File: config.mk
export PLATFORM = ihp-sg13g2
export DESIGN_NAME = adc_capture
export DESIGN_NICKNAME = d
export VERILOG_FILES = /design/src/rtl/adc_pkg.sv /design/src/rtl/adc_clk_div.sv /design/src/rtl/adc_capture.sv
export SDC_FILE = /design/constraint.sdc
export NUM_CORES = 1
export LEC_CHECK = 0
export ABC_AREA = 1
export BUFFER_PORTS_ARGS = -buffer_cell sg13g2_buf_2
export CAP_MARGIN = 15
export CELL_PAD_IN_SITES_DETAIL_PLACEMENT = 1
export CELL_PAD_IN_SITES_GLOBAL_PLACEMENT = 1
export CORE_MARGIN = 24
export CORE_UTILIZATION = 45
export CTS_CLUSTER_SIZE = 4
export DETAILED_ROUTE_END_ITERATION = 8
export PLACE_DENSITY = 0.93
export SLEW_MARGIN = 5
export SYNTH_ARGS = -nofsm -noshare
export SYNTH_HDL_FRONTEND = slang
export SYNTH_SLANG_ARGS = --single-unit
File: constraint.sdc
create_clock -name clk -period 1.4 [get_ports clk]
set_input_delay 0.42 -clock clk [delete_from_list [all_inputs] [get_ports clk]]
set_output_delay 0.42 -clock clk [all_outputs]
set_load 0.01 [all_outputs]
File: src/rtl/adc_pkg.sv
// adc_pkg -- shared types and helpers for the ADC capture front end.
//
// Contents:
//   cap_state_e  capture FSM states (IDLE, WARM, RUN)
//   ADC_DATA_W   native ADC code width; adc_capture's DATA_W defaults to it
//   CODE_ZERO    bottom rail code (all zeros)
//   CODE_ONES    top rail code (all ones)
//   ob2tc()      offset-binary to two's-complement conversion (MSB invert)
package adc_pkg;

    localparam int ADC_DATA_W = 8;

    localparam logic [ADC_DATA_W-1:0] CODE_ZERO = '0;
    localparam logic [ADC_DATA_W-1:0] CODE_ONES = '1;

    typedef enum logic [1:0] {
        IDLE = 2'd0,
        WARM = 2'd1,
        RUN  = 2'd2
    } cap_state_e;

    // Offset-binary code c maps to c - 2**(W-1); flipping the MSB does exactly that.
    function automatic logic signed [ADC_DATA_W-1:0] ob2tc(input logic [ADC_DATA_W-1:0] code);
        return {~code[ADC_DATA_W-1], code[ADC_DATA_W-2:0]};
    endfunction

endpackage

File: src/rtl/adc_clk_div.sv
// adc_clk_div -- divides clk down to the ADC sample clock and marks the
// capture cycle.
//
// Parameters:
//   DIV        system clocks per ADC sample (2..65535)
// Ports:
//   clk        system clock
//   rst_n      asynchronous active-low reset
//   clr_i      synchronous clear; holds the divider at 0 and adc_clk low
//   cap_stb_o  high on the cycle div_cnt == DIV-1 (the capture cycle)
//   adc_clk_o  registered ADC clock, high while div_cnt < DIV/2
module adc_clk_div #(
    parameter int DIV = 50
) (
    input  logic clk,
    input  logic rst_n,
    input  logic clr_i,
    output logic cap_stb_o,
    output logic adc_clk_o
);

    localparam int                CNT_W    = $clog2(DIV);
    localparam logic [CNT_W-1:0]  CNT_LAST = CNT_W'(DIV - 1);
    localparam logic [CNT_W-1:0]  CNT_HALF = CNT_W'(DIV / 2);

    logic [CNT_W-1:0] div_cnt_q, div_cnt_d;
    logic             adc_clk_q, adc_clk_d;

    always_comb begin
        div_cnt_d = div_cnt_q;
        adc_clk_d = 1'b0;
        if (clr_i) begin
            div_cnt_d = '0;
        end else begin
            // adc_clk is the registered image of the current count, so the
            // pin shows a clean DIV/2 high, DIV-DIV/2 low waveform one clk
            // behind div_cnt.
            adc_clk_d = (div_cnt_q < CNT_HALF);
            div_cnt_d = (div_cnt_q == CNT_LAST) ? '0 : div_cnt_q + CNT_W'(1);
        end
    end

    always_ff @(posedge clk or negedge rst_n) begin
        if (!rst_n) begin
            div_cnt_q <= '0;
            adc_clk_q <= 1'b0;
        end else begin
            div_cnt_q <= div_cnt_d;
            adc_clk_q <= adc_clk_d;
        end
    end

    assign cap_stb_o = !clr_i && (div_cnt_q == CNT_LAST);
    assign adc_clk_o = adc_clk_q;

endmodule

File: src/rtl/adc_capture.sv
// adc_capture -- ADC front end: generates the ADC sample clock, captures
// offset-binary codes, drops start-up samples after each enable and presents
// two's-complement samples with a one-cycle valid strobe. Flags over-range
// (code at either rail) with a sticky flag.
//
// Optional feature macro: ADC_AVG2_EN
//   defined   : RUN samples are averaged in pairs, (s0+s1)>>>1, one strobe per pair
//   undefined : every RUN sample is output
//
// Parameters:
//   DATA_W   ADC/sample width (tied to adc_pkg::ADC_DATA_W)
//   DIV      system clocks per ADC sample (2..65535)
//   DISCARD  samples dropped after each enable (0 allowed)
// Ports:
//   clk       system clock
//   rst_n     asynchronous active-low reset
//   en        capture enable, level-sensitive
//   adc_data  raw ADC code, unsigned offset-binary
//   ovr_clr   single-cycle clear of the sticky over-range flag
//   adc_clk   registered clock to the ADC
//   smp_out   signed two's-complement sample, held between strobes
//   smp_vld   one-cycle strobe, smp_out is new on this cycle
//   ovr       sticky over-range flag
module adc_capture
    import adc_pkg::*;
#(
    parameter int DATA_W  = ADC_DATA_W,
    parameter int DIV     = 50,
    parameter int DISCARD = 4
) (
    input  logic                     clk,
    input  logic                     rst_n,
    input  logic                     en,
    input  logic [DATA_W-1:0]        adc_data,
    input  logic                     ovr_clr,
    output logic                     adc_clk,
    output logic signed [DATA_W-1:0] smp_out,
    output logic                     smp_vld,
    output logic                     ovr
);

    localparam int DISC_W = (DISCARD < 1) ? 1 : $clog2(DISCARD + 1);

    cap_state_e               state_q, state_d;
    logic [DISC_W-1:0]        disc_cnt_q, disc_cnt_d;
    logic signed [DATA_W-1:0] smp_out_q, smp_out_d;
    logic                     smp_vld_q, smp_vld_d;
    logic                     ovr_q, ovr_d;
    logic                     rail_q, rail_d;

    logic                     cap_stb;
    logic                     run_cap;
    logic                     is_rail;
    logic signed [DATA_W-1:0] sample_tc;

`ifdef ADC_AVG2_EN
    logic                     pair_q, pair_d;
    logic signed [DATA_W-1:0] s0_q, s0_d;

    // One extra bit of headroom makes the sum exact; dropping its LSB is a
    // floor divide by two.
    function automatic logic signed [DATA_W-1:0] avg2(input logic signed [DATA_W-1:0] a,
                                                      input logic signed [DATA_W-1:0] b);
        logic signed [DATA_W:0] sum;
        sum = {a[DATA_W-1], a} + {b[DATA_W-1], b};
        return sum[DATA_W:1];
    endfunction
`endif

    // The FSM falls to IDLE in exactly the cycles en is low, so !en is the
    // "next state is IDLE" clear for the divider.
    adc_clk_div #(
        .DIV (DIV)
    ) u_div (
        .clk       (clk),
        .rst_n     (rst_n),
        .clr_i     (!en),
        .cap_stb_o (cap_stb),
        .adc_clk_o (adc_clk)
    );

    assign run_cap   = cap_stb && (state_q == RUN);
    assign is_rail   = (adc_data == CODE_ZERO) || (adc_data == CODE_ONES);
    assign sample_tc = ob2tc(adc_data);

    always_comb begin
        state_d    = state_q;
        disc_cnt_d = disc_cnt_q;
        if (!en) begin
            state_d    = IDLE;
            disc_cnt_d = '0;
        end else begin
            case (state_q)
                IDLE: begin
                    if (DISCARD == 0) begin
                        state_d = RUN;
                    end else begin
                        state_d    = WARM;
                        disc_cnt_d = DISC_W'(DISCARD);
                    end
                end
                WARM: begin
                    if (cap_stb) begin
                        disc_cnt_d = disc_cnt_q - DISC_W'(1);
                        if (disc_cnt_q == DISC_W'(1)) begin
                            state_d = RUN;
                        end
                    end
                end
                RUN:     state_d = RUN;
                default: state_d = IDLE;
            endcase
        end
    end

    always_comb begin
        smp_out_d = smp_out_q;
        smp_vld_d = 1'b0;
        ovr_d     = ovr_q;
        rail_d    = run_cap && is_rail;
`ifdef ADC_AVG2_EN
        pair_d = pair_q;
        s0_d   = s0_q;
        // Outside RUN the pair restarts, so the first RUN sample is always s0.
        if (state_q != RUN) begin
            pair_d = 1'b0;
        end
        if (run_cap) begin
            if (!pair_q) begin
                s0_d   = sample_tc;
                pair_d = 1'b1;
            end else begin
                smp_out_d = avg2(s0_q, sample_tc);
                smp_vld_d = 1'b1;
                pair_d    = 1'b0;
            end
        end
`else
        if (run_cap) begin
            smp_out_d = sample_tc;
            smp_vld_d = 1'b1;
        end
`endif
        // A rail sample's set covers both its capture edge and the following
        // strobe cycle, so a clear landing on either is overridden.
        if (ovr_clr && !rail_q) begin
            ovr_d = 1'b0;
        end
        if (rail_d) begin
            ovr_d = 1'b1;
        end
    end

    always_ff @(posedge clk or negedge rst_n) begin
        if (!rst_n) begin
            state_q    <= IDLE;
            disc_cnt_q <= '0;
            smp_out_q  <= '0;
            smp_vld_q  <= 1'b0;
            ovr_q      <= 1'b0;
            rail_q     <= 1'b0;
        end else begin
            state_q    <= state_d;
            disc_cnt_q <= disc_cnt_d;
            smp_out_q  <= smp_out_d;
            smp_vld_q  <= smp_vld_d;
            ovr_q      <= ovr_d;
            rail_q     <= rail_d;
        end
    end

`ifdef ADC_AVG2_EN
    always_ff @(posedge clk or negedge rst_n) begin
        if (!rst_n) begin
            pair_q <= 1'b0;
            s0_q   <= '0;
        end else begin
            pair_q <= pair_d;
            s0_q   <= s0_d;
        end
    end
`endif

    assign smp_out = smp_out_q;
    assign smp_vld = smp_vld_q;
    assign ovr     = ovr_q;

endmodule

# Yosys cells after proc, flatten, opt, wreduce, memory -nomap -nowiden
# Index checks and enable logic that the tools add are counted.
dict set report word_totals {
  in_bits 12
  output_inout_bits 11
  regBits 23
  wordCells 44
}
dict set report classes {
  magnitude_cmp 1
  bitwise 1
  mux 13
  eq_ne 8
  n_addsub 2
  reduce_logical 11
}
# cell count
set op_table {}
lappend op_table {{two-way mux 6 bit} 2}
lappend op_table {{equality test 8 bit (second input constant)} 1}
lappend op_table {{zero test 8 bit} 1}
lappend op_table {{adder 6 x 1 -> 6 bit (second input constant)} 1}
lappend op_table {{equality test 6 bit (second input constant)} 1}
lappend op_table {{less-than comparator 6 x 5 -> 1 bit (second input constant)} 1}
lappend op_table {{two-way mux 2 bit} 3}
lappend op_table {{two-way mux 3 bit} 2}
lappend op_table {{inequality test 3 bit (second input constant)} 2}
lappend op_table {{one-hot mux 2 bit (3 select lines)} 1}
lappend op_table {{one-hot mux 3 bit (2 select lines)} 1}
lappend op_table {{logical AND 1 bit} 4}
lappend op_table {{two-way mux 1 bit} 4}
lappend op_table {{AND reduction 2 bit} 2}
lappend op_table {{equality test 3 x 1 -> 1 bit (second input constant)} 1}
lappend op_table {{inequality test 3 x 1 -> 1 bit (second input constant)} 1}
lappend op_table {{subtractor 3 x 1 -> 3 bit (second input constant)} 1}
lappend op_table {{equality test 2 x 1 -> 1 bit (second input constant)} 1}
lappend op_table {{equality test 2 bit (second input constant)} 1}
lappend op_table {{zero test 2 bit} 1}
lappend op_table {{nonzero test 2 bit} 1}
lappend op_table {{zero test 1 bit} 1}
lappend op_table {{logical OR 1 bit} 1}
lappend op_table {{inverter 1 bit} 1}

# Depth between registers and ports, before layout
# Gate-level depths: netlist of run 1.
dict set report depth {
  ltp_word 5
  depth_mapped 9
}

# Modules after synthesis
# A second synthesis of run 1 with hierarchy kept.
dict set report hier_totals {
  cells_unflattened 133
  hier_area_um2 2003.1
}
# mod instances area_per_inst_um2 cells_each
set modules_own_cells {}
lappend modules_own_cells {adc_capture 1 1389.8 93}
lappend modules_own_cells {adc_clk_div 1 613.3 40}

# Worst setup path after synthesis of run 1
# OpenSTA, ideal clock, no wires.
dict set report synth_path {
  path_kind {input to register}
  startpoint {input port en}
  endpoint {register smp_out_q[0], in the netlist smp_out[0]}
  setup_slack_ns 0.435
  t_required_ns 1.274
  t_arrival_ns 0.839
  stages 5
  setup_time_ns 0.126
  path_cell_list {nand2_2 > nor2_2 > nand2_2 > buf_8 > o21ai_1}
}
dict set report synth_between {
  elab_chain_len 2
}
# element line
set synth_lines {}
lappend synth_lines {{from (decl)} adc_capture.sv:33} ;# input logic en,
lappend synth_lines {{logical AND 1 bit} adc_clk_div.sv:53} ;# assign cap_stb_o = !clr_i && (div_cnt_q == CNT_LAST);
lappend synth_lines {{logical AND 1 bit} adc_capture.sv:82} ;# assign run_cap = cap_stb && (state_q == RUN);
lappend synth_lines {{to (signal assigned)} adc_capture.sv:165} ;# smp_out_q <= smp_out_d;
lappend synth_lines {{to (decl)} adc_capture.sv:46} ;# logic signed [DATA_W-1:0] smp_out_q, smp_out_d;
# No other way between the ends.
# A chain may end at the register's enable or synchronous reset.

# Worst setup path after layout of run 1
dict set report layout_path {
  startpoint {register u_div.div_cnt_q[5]}
  endpoint {register smp_out_q[1], in the netlist smp_out[1]}
}
dict set report layout_between {
  elab_chain_len 3
}
# element line
set layout_lines {}
lappend layout_lines {{from (decl)} adc_clk_div.sv:26} ;# logic [CNT_W-1:0] div_cnt_q, div_cnt_d;
lappend layout_lines {{from (signal assigned)} adc_clk_div.sv:48} ;# div_cnt_q <= div_cnt_d;
lappend layout_lines {{equality test 6 bit} adc_clk_div.sv:53}
lappend layout_lines {{logical AND 1 bit} adc_clk_div.sv:53}
lappend layout_lines {{logical AND 1 bit} adc_capture.sv:82}
# No other way between the ends.

==> results of run 1 <==
-- sequential cells by signal, summed over array words and instances (netlist names) --
signal	flops
disc_cnt_q	3
u_div.div_cnt_q	6
u_div.adc_clk_o	1
smp_vld	1
state_q	2
ovr	1
smp_out	8
rail_q	1
-- kinds of logic (layout without fill, tap and decap cells) --
group	after synthesis	count (layout)	synth area share, %
AOI/OAI and AO/OA	13	13	6.05
DFF	23	23	57.8
and+or+nand+nor	65	65	27.7
buffers and inverters	26	58	8.47
-- per-layer routing --
metal	wire, microns	track usage [%]	vias to the layer above
Metal1	-	-	477
Metal2	2090	11.4	392
Metal3	1560	6.80	8
Metal4	51	0.149	0
Metal5	0	0	-
-- Yosys cell counts, drive strengths merged --
library cell and number:
nand4 2, dfrbpq 23, o21ai 12, nand3 7, inv 25, nor4 2, nand2 29, buf 1
nor2b 1, and2 1, nor3 6, a21oi 1, or2 1, nor2 16
-- metrics by stage --
| step | cell area, sq um | hold WS [ps] | worst slack (ps) |
|---|---|---|---|
| final | 2210 | 303 | 397 |
| after global routing | 2210 | 322 | 316 |
| after CTS | 2210 | 306 | 393 |
| after detailed placement | 2160 | 287 | 204 |
| after global placement | 2160 | 282 | 255 |
| after floorplan | 1950 | 269 | 435 |
-- cell type report --
type	count	area share, %
Clock buffer	5	2.05
Clock inverter	1	0.246
Inverter	25	6.39
Multi-Input combinational cell	78	29.8
Sequential cell	23	50.9
Timing Repair Buffer	27	10.7
-- placed cells by master, fill, tap and decap left out --
master    Yosys  routed
nor4_1        2       2
and2_1        1       1
nand2_1      24      24
nor2_2        2       2
or2_1         1       1
nand2_2       5       5
a21oi_1       1       1
nand4_1       2       2
dfrbpq_1     23      23
inv_1        22      23
nor2b_1       1       1
nor3_1        6       6
buf_2         0      27
nand3_1       7       7
nor2_1       14      14
buf_1         0       5
inv_2         3       3
o21ai_1      12      12
-- worst max-delay path by stage --
stage / from / end / depth (start not counted)
5_1_grt: u_div.div_cnt_q[5] / smp_out[1] / 7
6_report: u_div.div_cnt_q[5] / smp_out[1] / 7
2_1_floorplan: en / smp_out[0] / 5
3_5_place_dp: en / smp_out[1] / 6
4_1_cts: u_div.div_cnt_q[5] / smp_out[1] / 7
3_3_place_gp: en / smp_out[1] / 6
-- power by group through the flow --
stage           logic, W  clock network [W]  registers (W)
6_report       0.0000586           0.000208       0.000907
3_5_place_dp   0.0000584                  0       0.000924
4_1_cts        0.0000589           0.000213       0.000907
3_3_place_gp   0.0000552                  0       0.000922
2_1_floorplan  0.0000263                  0       0.000922
5_1_grt        0.0000669           0.000239       0.000907
-- worst reg2reg max path, stage delays in order, from the launching register on --
cell,delay [ps]
dfrbpq_1,240
nand2_2,80
nor2_2,70
nand2_2,70
inv_2,50
nand2_2,100
buf_1,160
o21ai_1,110
==> run metrics, run 1 <==
status finished, final reports clean; startpoint types flip-flop; pin count of the biggest net entering global routing 9; die height 114 microns; I/O pins 23; CP max-delay cell dfrbpq_1; placed cells 153; final core utilization 55.7%; Clock Power Share 17.7%; arrival time worst endpoint 1070 ps; Detail Route Antenna Nets 0; register area share after synthesis 57.8%; r2r worst-path depth 7; WS Path Type flip-flop to flip-flop; worst hold path stage count 2; hpwl dp 3100 microns; cts repair resizes 0; Syn. warnings 1; MaxCap Viol Count 0; Critical Path End Type flip-flop; HP Start smp_out[0]; row count 16; DR iter-0 viols 67; TNS Setup 0 ps; clock latency on the worst-skew pair 210 ps; P_leak 98.6 nW; vias in the first global route 953; fill cell total of the finished layout 296; GP Congestion 0.517; Min-Delay Endpoint smp_out[0]; Worst-path clk slew 60 ps; Buf/Inv on CP 2; global route total overflow 0; library cells used by synthesis 17; RSZ-0062 raised after global routing false; final hold vios 0; Die ar. 13000 sq um; worst reg-to-reg setup slack 400 ps; H-Tree Depth 2; Mapped Cells 127; f_max 997 MHz; FF-to-FF End smp_out[1]; first-pass GRT wire length 6020 microns; aggregate global-route resource usage 4.45%; headroom to the max-slew limit 92.2%; multi-input logic area 659 sq um; Tapcells 0; Wirelength per Cell 23.3 microns; crit-path cells nand2_2 > nor2_2 > nand2_2 > inv_2 > nand2_2 > buf_1 > o21ai_1; Comb power frac 5.0%; CTS tree done; Internal 0.000993 W; PwrDens 530 nW/um^2; Worst Path Required 1470 ps; Final Net Count 172; reg2reg start u_div.div_cnt_q[5]; CTS Buffer Depth 2; Flop pwr share 77.3%; drt drc 0; largest cells by area after synthesis dfrbpq_1, nand2_1, inv_1, o21ai_1, nor2_1; Worst-Margin Slew 194 ps; Critical Path Fanout Max 8; final setup fails 0; max-fanout violation count 0; die width 114 microns; Net Switching 0.000180 W; Max Slew Vio Count 0; proportion of layout cells with a drive suffix above 1 23.3%; number of port buffers 22; Top delay family on crit path simple AND/OR/NAND/NOR gates; vias after detailed routing 877; starting density of the core 49.0%; CP max stage delay 240 ps; Peak VDD IR 2280 uV; Setup Buffers After CTS 0; cts bufs inserted 5; core area 3980 sq um; hold crit path type flip-flop to flip-flop; number of diodes 0; cell at the root of the clock tree buf_2; skew final 10.4 ps; number of vias per cell 5.52; FF+latch count, synth 23; Synth top area share 57.8%; Layout area overhead 13.5%; initial antenna violation count 0; area leader, netlist dfrbpq_1; Sink Count 23; Period Utilization, post-route 71.7%; Sw Ratio 15.3%; Cell Count, Final, Fillers Out 159; Routed Wire Length 3700 microns; min cycle time layout 1000 ps; Avg Cell Area, Syn 15.4 sq um; First-pass DRT Iterations 4; Syn Nets 139; total design power 0.00117 W; Seq. cell area 1130 sq um; synthesized area 1950 sq um; Hold Buf Count CTS 0; most frequent CP cell nand2_2
No activity file was read; power rests on OpenSTA's default activity.
==> run 2, diff against run 1 <==
CORE_UTILIZATION = 38   (was 45)
PLACE_DENSITY = 0.84   (was 0.93)
clock period = 0.9 ns   (was 1.4 ns; I/O delays follow)
==> run 2 against run 1 <==
Effect of this change: total power rose by 66%; hold slack got worse by 69 ps; global-route usage decreased by 0.62 points; critical path depth is the same; sequential share of layout area down 1.9 points; sequential power rose by 57%; largest power group unchanged.
==> run metrics, run 2 (same netlist as run 1, synthesis figures left out) <==
status finished, final reports clean; Layout area overhead 18.5%; hpwl dp 3030 microns (-2.1%); cell at the root of the clock tree buf_4; skew final 6.98 ps (-3.39 ps); Metal3 routed WL 1630 microns (+4.4%); H-Tree Depth 2 (unchanged); drt drc 0 (unchanged); vias in the first global route 990 (+3.9%); GR Util Metal2 9.56% (-1.9 points); Worst-Margin Slew 159 ps (-35.3 ps); Final Net Count 178 (+3.5%); PwrDens 841 nW/um^2 (+59%); CTS Buffer Depth 2 (unchanged); Detail Route Antenna Nets 0 (unchanged); min cycle time layout 829 ps (-174 ps); Min Hold Slack 234 ps (-69.2 ps); crit-path cells nand2_2 > nor2_2 > nand2_2 > inv_2 > nand2_2 > buf_4 > o21ai_1; DR WL Metal4 5 microns (-90%); DR iter-0 viols 46 (-31%); Hold Buf Count CTS 0 (unchanged); pin count of the biggest net entering global routing 9 (unchanged); number of port buffers 22 (unchanged); Critical Path Fanout Max 8 (unchanged); I/O pins 23 (unchanged); most frequent CP cell nand2_2; number of diodes 0 (unchanged); Routed Wire Length 3630 microns (-2.0%); vias after detailed routing 896 (+2.2%); CP max-delay cell dfrbpq_1; core area 4870 sq um (+22%); proportion of layout cells with a drive suffix above 1 27.3% (+4.0 points); Max Slew Vio Count 0 (unchanged); RSZ-0062 raised after global routing false; First-pass DRT Iterations 4 (unchanged); total design power 0.00194 W (+66%); final setup fails 0 (unchanged); P_leak 151 nW (+53%); Top delay family on crit path simple AND/OR/NAND/NOR gates; global route total overflow 0 (unchanged); wl on Metal2 1990 microns (-4.6%); CTS tree done; Worst-path clk slew 40 ps (-20 ps); MaxCap Viol Count 0 (unchanged); max-fanout violation count 0 (unchanged); Critical Path End Type flip-flop; die width 120 microns (+5.1%); GR Util Metal4 0% (-0.15 points); max FFs per register 8 (unchanged); arrival time worst endpoint 890 ps (-180 ps); Tapcells 0 (unchanged); Peak VDD IR 4290 uV (+88%); number of vias per cell 5.43 (-1.5%); Buf/Inv on CP 2 (unchanged); f_max 1210 MHz (+21%); Period Utilization, post-route 92.1% (+20 points); WS Path Type flip-flop to flip-flop; Worst Path Required 960 ps (-510 ps); cts bufs inserted 5 (unchanged); CP max stage delay 210 ps (-30 ps); final hold vios 0 (unchanged); Wirelength per Cell 22.0 microns (-5.5%); final core utilization 47.5% (-8.2 points); first-pass GRT wire length 5950 microns (-1.1%); clock latency on the worst-skew pair 190 ps (-20 ps); GRT Metal3 Usage 6.16% (-0.65 points); initial antenna violation count 0 (unchanged); startpoint types flip-flop; row count 18 (+2); starting density of the core 40.1% (-9.0 points); aggregate global-route resource usage 3.83% (-0.62 points); Die ar. 14300 sq um (+10%); die height 120 microns (+5.1%); most frequent cells in the layout nand2_1, buf_2, inv_1; hold crit path type input pin to flip-flop; headroom to the max-slew limit 93.7% (+1.4 points); GRT busiest layer Metal2; Sink Count 23 (unchanged); GP Congestion 0.531 (+2.8%)
==> run 2: changes by cell type in the layout (fill, tap and decap cells not counted) <==
cell / previous run / this run
buf_4: 0 / 7
dfrbpq_1: 23 / 20
dfrbpq_2: 0 / 3
nor2_2: 2 / 3
buf_1: 5 / 7
nor2_1: 14 / 13
buf_2: 27 / 24
==> run 2: worst paths after layout <==
check / start / to / slack, ps / depth (start not counted)
worst max-delay path: u_div.div_cnt_q[4] / smp_out[0] / 70 / 7
worst min-delay path: adc_data[7] / smp_out[7] / 230 / 2
worst max register to register: u_div.div_cnt_q[4] / smp_out[0] / 70 / 7
worst min register to register: u_div.div_cnt_q[0] / u_div.div_cnt_q[0] / 280 / 1
max in group asynchronous: rst_n / u_div.adc_clk_o / 380 / 2
min in group asynchronous: rst_n / disc_cnt_q[1] / 310 / 1
==> run 2: final cells by class <==
| class | instances | area [sq um] |
|---|---|---|
| Timing Repair Buffer | 33 | 298 |
| Multi-Input combinational cell | 78 | 662 |
| Sequential cell | 23 | 1130 |
| Inverter | 25 | 142 |
| Clock buffer | 5 | 72.6 |
| Clock inverter | 1 | 5.44 |
| Fill cell | 366 | 2550 |
==> run 2: stage by stage <==
| stage | instances | cell area, sq um | setup WS (ps) | TNS [ps] |
|---|---|---|---|---|
| 2_1_floorplan | 127 | 1950 | 84.9 | 0 |
| 3_3_place_gp | 159 | 2220 | 29.4 | 0 |
| 3_5_place_dp | 159 | 2220 | -27.4 | -27.4 |
| 4_1_cts | 165 | 2300 | 20.2 | 0 |
| 5_1_grt | 165 | 2310 | 3.49 | 0 |
| 6_report | 165 | 2310 | 71.1 | 0 |
==> run 2: routing by layer <==
layer   vias up  part of all wire (%)
Metal1      490                     -
Metal2      404                    55
Metal3        2                    45
Metal4        0                  0.14
Metal5        -                     0
==> run 2: repair_timing <==
| action | 4_1_cts | 5_1_grt |
|---|---|---|
| endpoints found under the hold margin | 0 | 0 |
| endpoints found under the setup margin | 0 | 9 |
| setup buffers | 0 | 0 |
| resized for setup | 0 | 5 |
==> run 2: power breakdown <==
group,switching (W),internal [W]
registers,0.0000146,0.00141
clock network,0.000218,0.000208
logic,0.0000584,0.0000382
==> run 3, diff against run 2 <==
CELL_PAD_IN_SITES_GLOBAL_PLACEMENT = 2   (was 1)
CORE_UTILIZATION = 31   (was 38)
==> run 3 against run 2 <==
Effect of this change: hold slack better by 19 ps; combinational power rose by 2%; die area rose by 13%; register-to-register slack worse by 20 ps; sequential share of layout area decreased by 0.76 points; fmax fell by 2.3%; critical path depth is the same; sequential power hardly changed; core utilization fell by 8.3 points; sequential cell count did not move; via count up 2.7%; global-route usage shrank 0.42 points; largest cell class unchanged.
==> run metrics, run 3 (same netlist as run 1, synthesis figures left out) <==
status finished, final reports clean; Layout area overhead 20.4%; post-route design area 2350 sq um (+1.6%); WS Path Type flip-flop to flip-flop; RSZ-0062 raised after global routing true; First-pass DRT Iterations 4 (unchanged); beginning of the critical path u_div.div_cnt_q[0]; Critical Path End Type flip-flop; CTS Buffer Depth 2 (unchanged); arrival time worst endpoint 910 ps (+20 ps); Routed Wire Length 3730 microns (+2.8%); MaxCap Viol Count 0 (unchanged); most common cell after layout, fill and taps aside buf_2; Internal 0.00165 W (about the same); headroom to the max-slew limit 94.1% (+0.46 points); cell at the root of the clock tree buf_4; Flop pwr share 73.1% (about the same); Wirelength per Cell 22.1 microns (+0.32%); Sw Ratio 14.9% (-0.039 points); CP max stage delay 210 ps (about the same); global route total overflow 0 (unchanged); P_leak 218 nW (+45%); CP max-delay cell dfrbpq_2; Critical Path Fanout Max 5 (-3); Die ar. 16200 sq um (+13%); vias in the first global route 1007 (+1.7%); multi-input logic area 666 sq um (+0.55%); DR iter-0 viols 49 (+6.5%); core area 5990 sq um (+23%); max FFs per register 8 (unchanged); Worst Path Required 960 ps (about the same); final setup fails 0 (unchanged); Min Hold Slack 252 ps (+18.7 ps); skew final 1.92 ps (-5.07 ps); Comb power frac 5.0% (about the same); Peak VDD IR 5730 uV (+34%); Period Utilization, post-route 94.3% (+2.2 points); min cycle time layout 849 ps (+19.8 ps); fill cell total of the finished layout 449 (+23%); crit-path cells nand2_2 > nor2_2 > nand2_2 > inv_2 > nand2_2 > buf_2 > o21ai_1; initial antenna violation count 0 (unchanged); Net Switching 0.000290 W (-0.21%); DP Area 2240 sq um (+0.82%); proportion of layout cells with a drive suffix above 1 28.4% (+1.1 points); Sink Count 23 (unchanged); aggregate global-route resource usage 3.41% (-0.42 points); GP Congestion 0.545 (+2.6%); final core utilization 39.2% (-8.3 points); first-pass GRT wire length 6020 microns (+1.1%); Detail Route Antenna Nets 0 (unchanged); Max Slew Vio Count 0 (unchanged); reg2reg start u_div.div_cnt_q[0]; Clock Power Share 21.8% (about the same); Final Net Count 182 (+2.2%); clock latency on the worst-skew pair 190 ps (about the same); I/O pins 23 (unchanged); row count 20 (+2); number of vias per cell 5.44 (+0.25%); Worst-path clk slew 40 ps (about the same); starting density of the core 32.6% (-7.5 points); hold crit path type input pin to flip-flop; Hold Buf Count CTS 0 (unchanged); Worst-Margin Slew 148 ps (-11.4 ps); H-Tree Depth 2 (unchanged); cts bufs inserted 5 (unchanged); Seq. cell area 1130 sq um (unchanged); die height 127 microns (+6.4%); most frequent cells in the layout buf_2, inv_1, nand2_1; f_max 1180 MHz (-2.3%); drt drc 0 (unchanged); most frequent CP cell nand2_2; die width 127 microns (+6.4%); number of port buffers 22 (unchanged); pin count of the biggest net entering global routing 9 (unchanged); CTS tree done; max-fanout violation count 0 (unchanged); Tapcells 0 (unchanged); number of diodes 0 (unchanged); startpoint types flip-flop; final hold vios 0 (unchanged); HP Start adc_data[7]; PwrDens 828 nW/um^2 (-1.5%); vias after detailed routing 920 (+2.7%); hpwl dp 3120 microns (+3.1%)
## run 3: worst paths after layout
kind,endpoint,slack [ps],depth (start not counted)
hold reg to reg,u_div.div_cnt_q[0],280,1
min in group asynchronous,smp_out[1],290,1
hold / removal,smp_out[7],250,2
setup / recovery,smp_out[1],50,7
setup reg to reg,smp_out[1],50,7
max in group asynchronous,smp_out[0],420,2
## run 3: timing repair
item | 4_1_cts | 5_1_grt
gates resized for setup | 0 | 6
setup buffers | 0 | 2
endpoints found under the setup margin | 0 | 15
endpoints found under the hold margin | 0 | 0
## run 3: layout make-up
type,count,share of cell area (%)
Clock buffer,5,3.09
Timing Repair Buffer,37,14.1
Clock inverter,1,0.232
Inverter,25,6.03
Multi-Input combinational cell,78,28.4
Sequential cell,23,48.2
## run 3: worst max-delay path: cells and delay by family (launching register included)
family          cells  cell delay [ps]
compound gates      1               90
buf+inv             2              160
simple gates        4              250
flops               1              210
## run 3: layer usage
| layer | GRT usage [%] | vias up | wire length, microns |
|---|---|---|---|
| Metal1 | - | 503 | - |
| Metal2 | 7.65 | 413 | 1890 |
| Metal3 | 6.14 | 4 | 1830 |
| Metal4 | 0 | 0 | 5 |
| Metal5 | 0 | - | 0 |
## run 3: power groups by stage
stage / combinational, W / clock (W) / sequential [W]
after floorplan: 0.0000409 / 0 / 0.00143
after global placement: 0.0000933 / 0 / 0.00144
after detailed placement: 0.0000968 / 0 / 0.00144
after CTS: 0.0000980 / 0.000438 / 0.00142
after global routing: 0.000112 / 0.000482 / 0.00142
final: 0.0000982 / 0.000424 / 0.00142
## run 3: through the flow
stage / setup TNS (ps) / power [W] / std cells / setup slack [ps]
floorplan: 0 / 0.00147 / 127 / 84.9
global placement: 0 / 0.00153 / 161 / 10.1
detailed placement: -77.9 / 0.00153 / 161 / -20.2
CTS: 0 / 0.00196 / 167 / 12.6
global route: -116 / 0.00202 / 169 / -32.7
finish: 0 / 0.00194 / 169 / 51.3
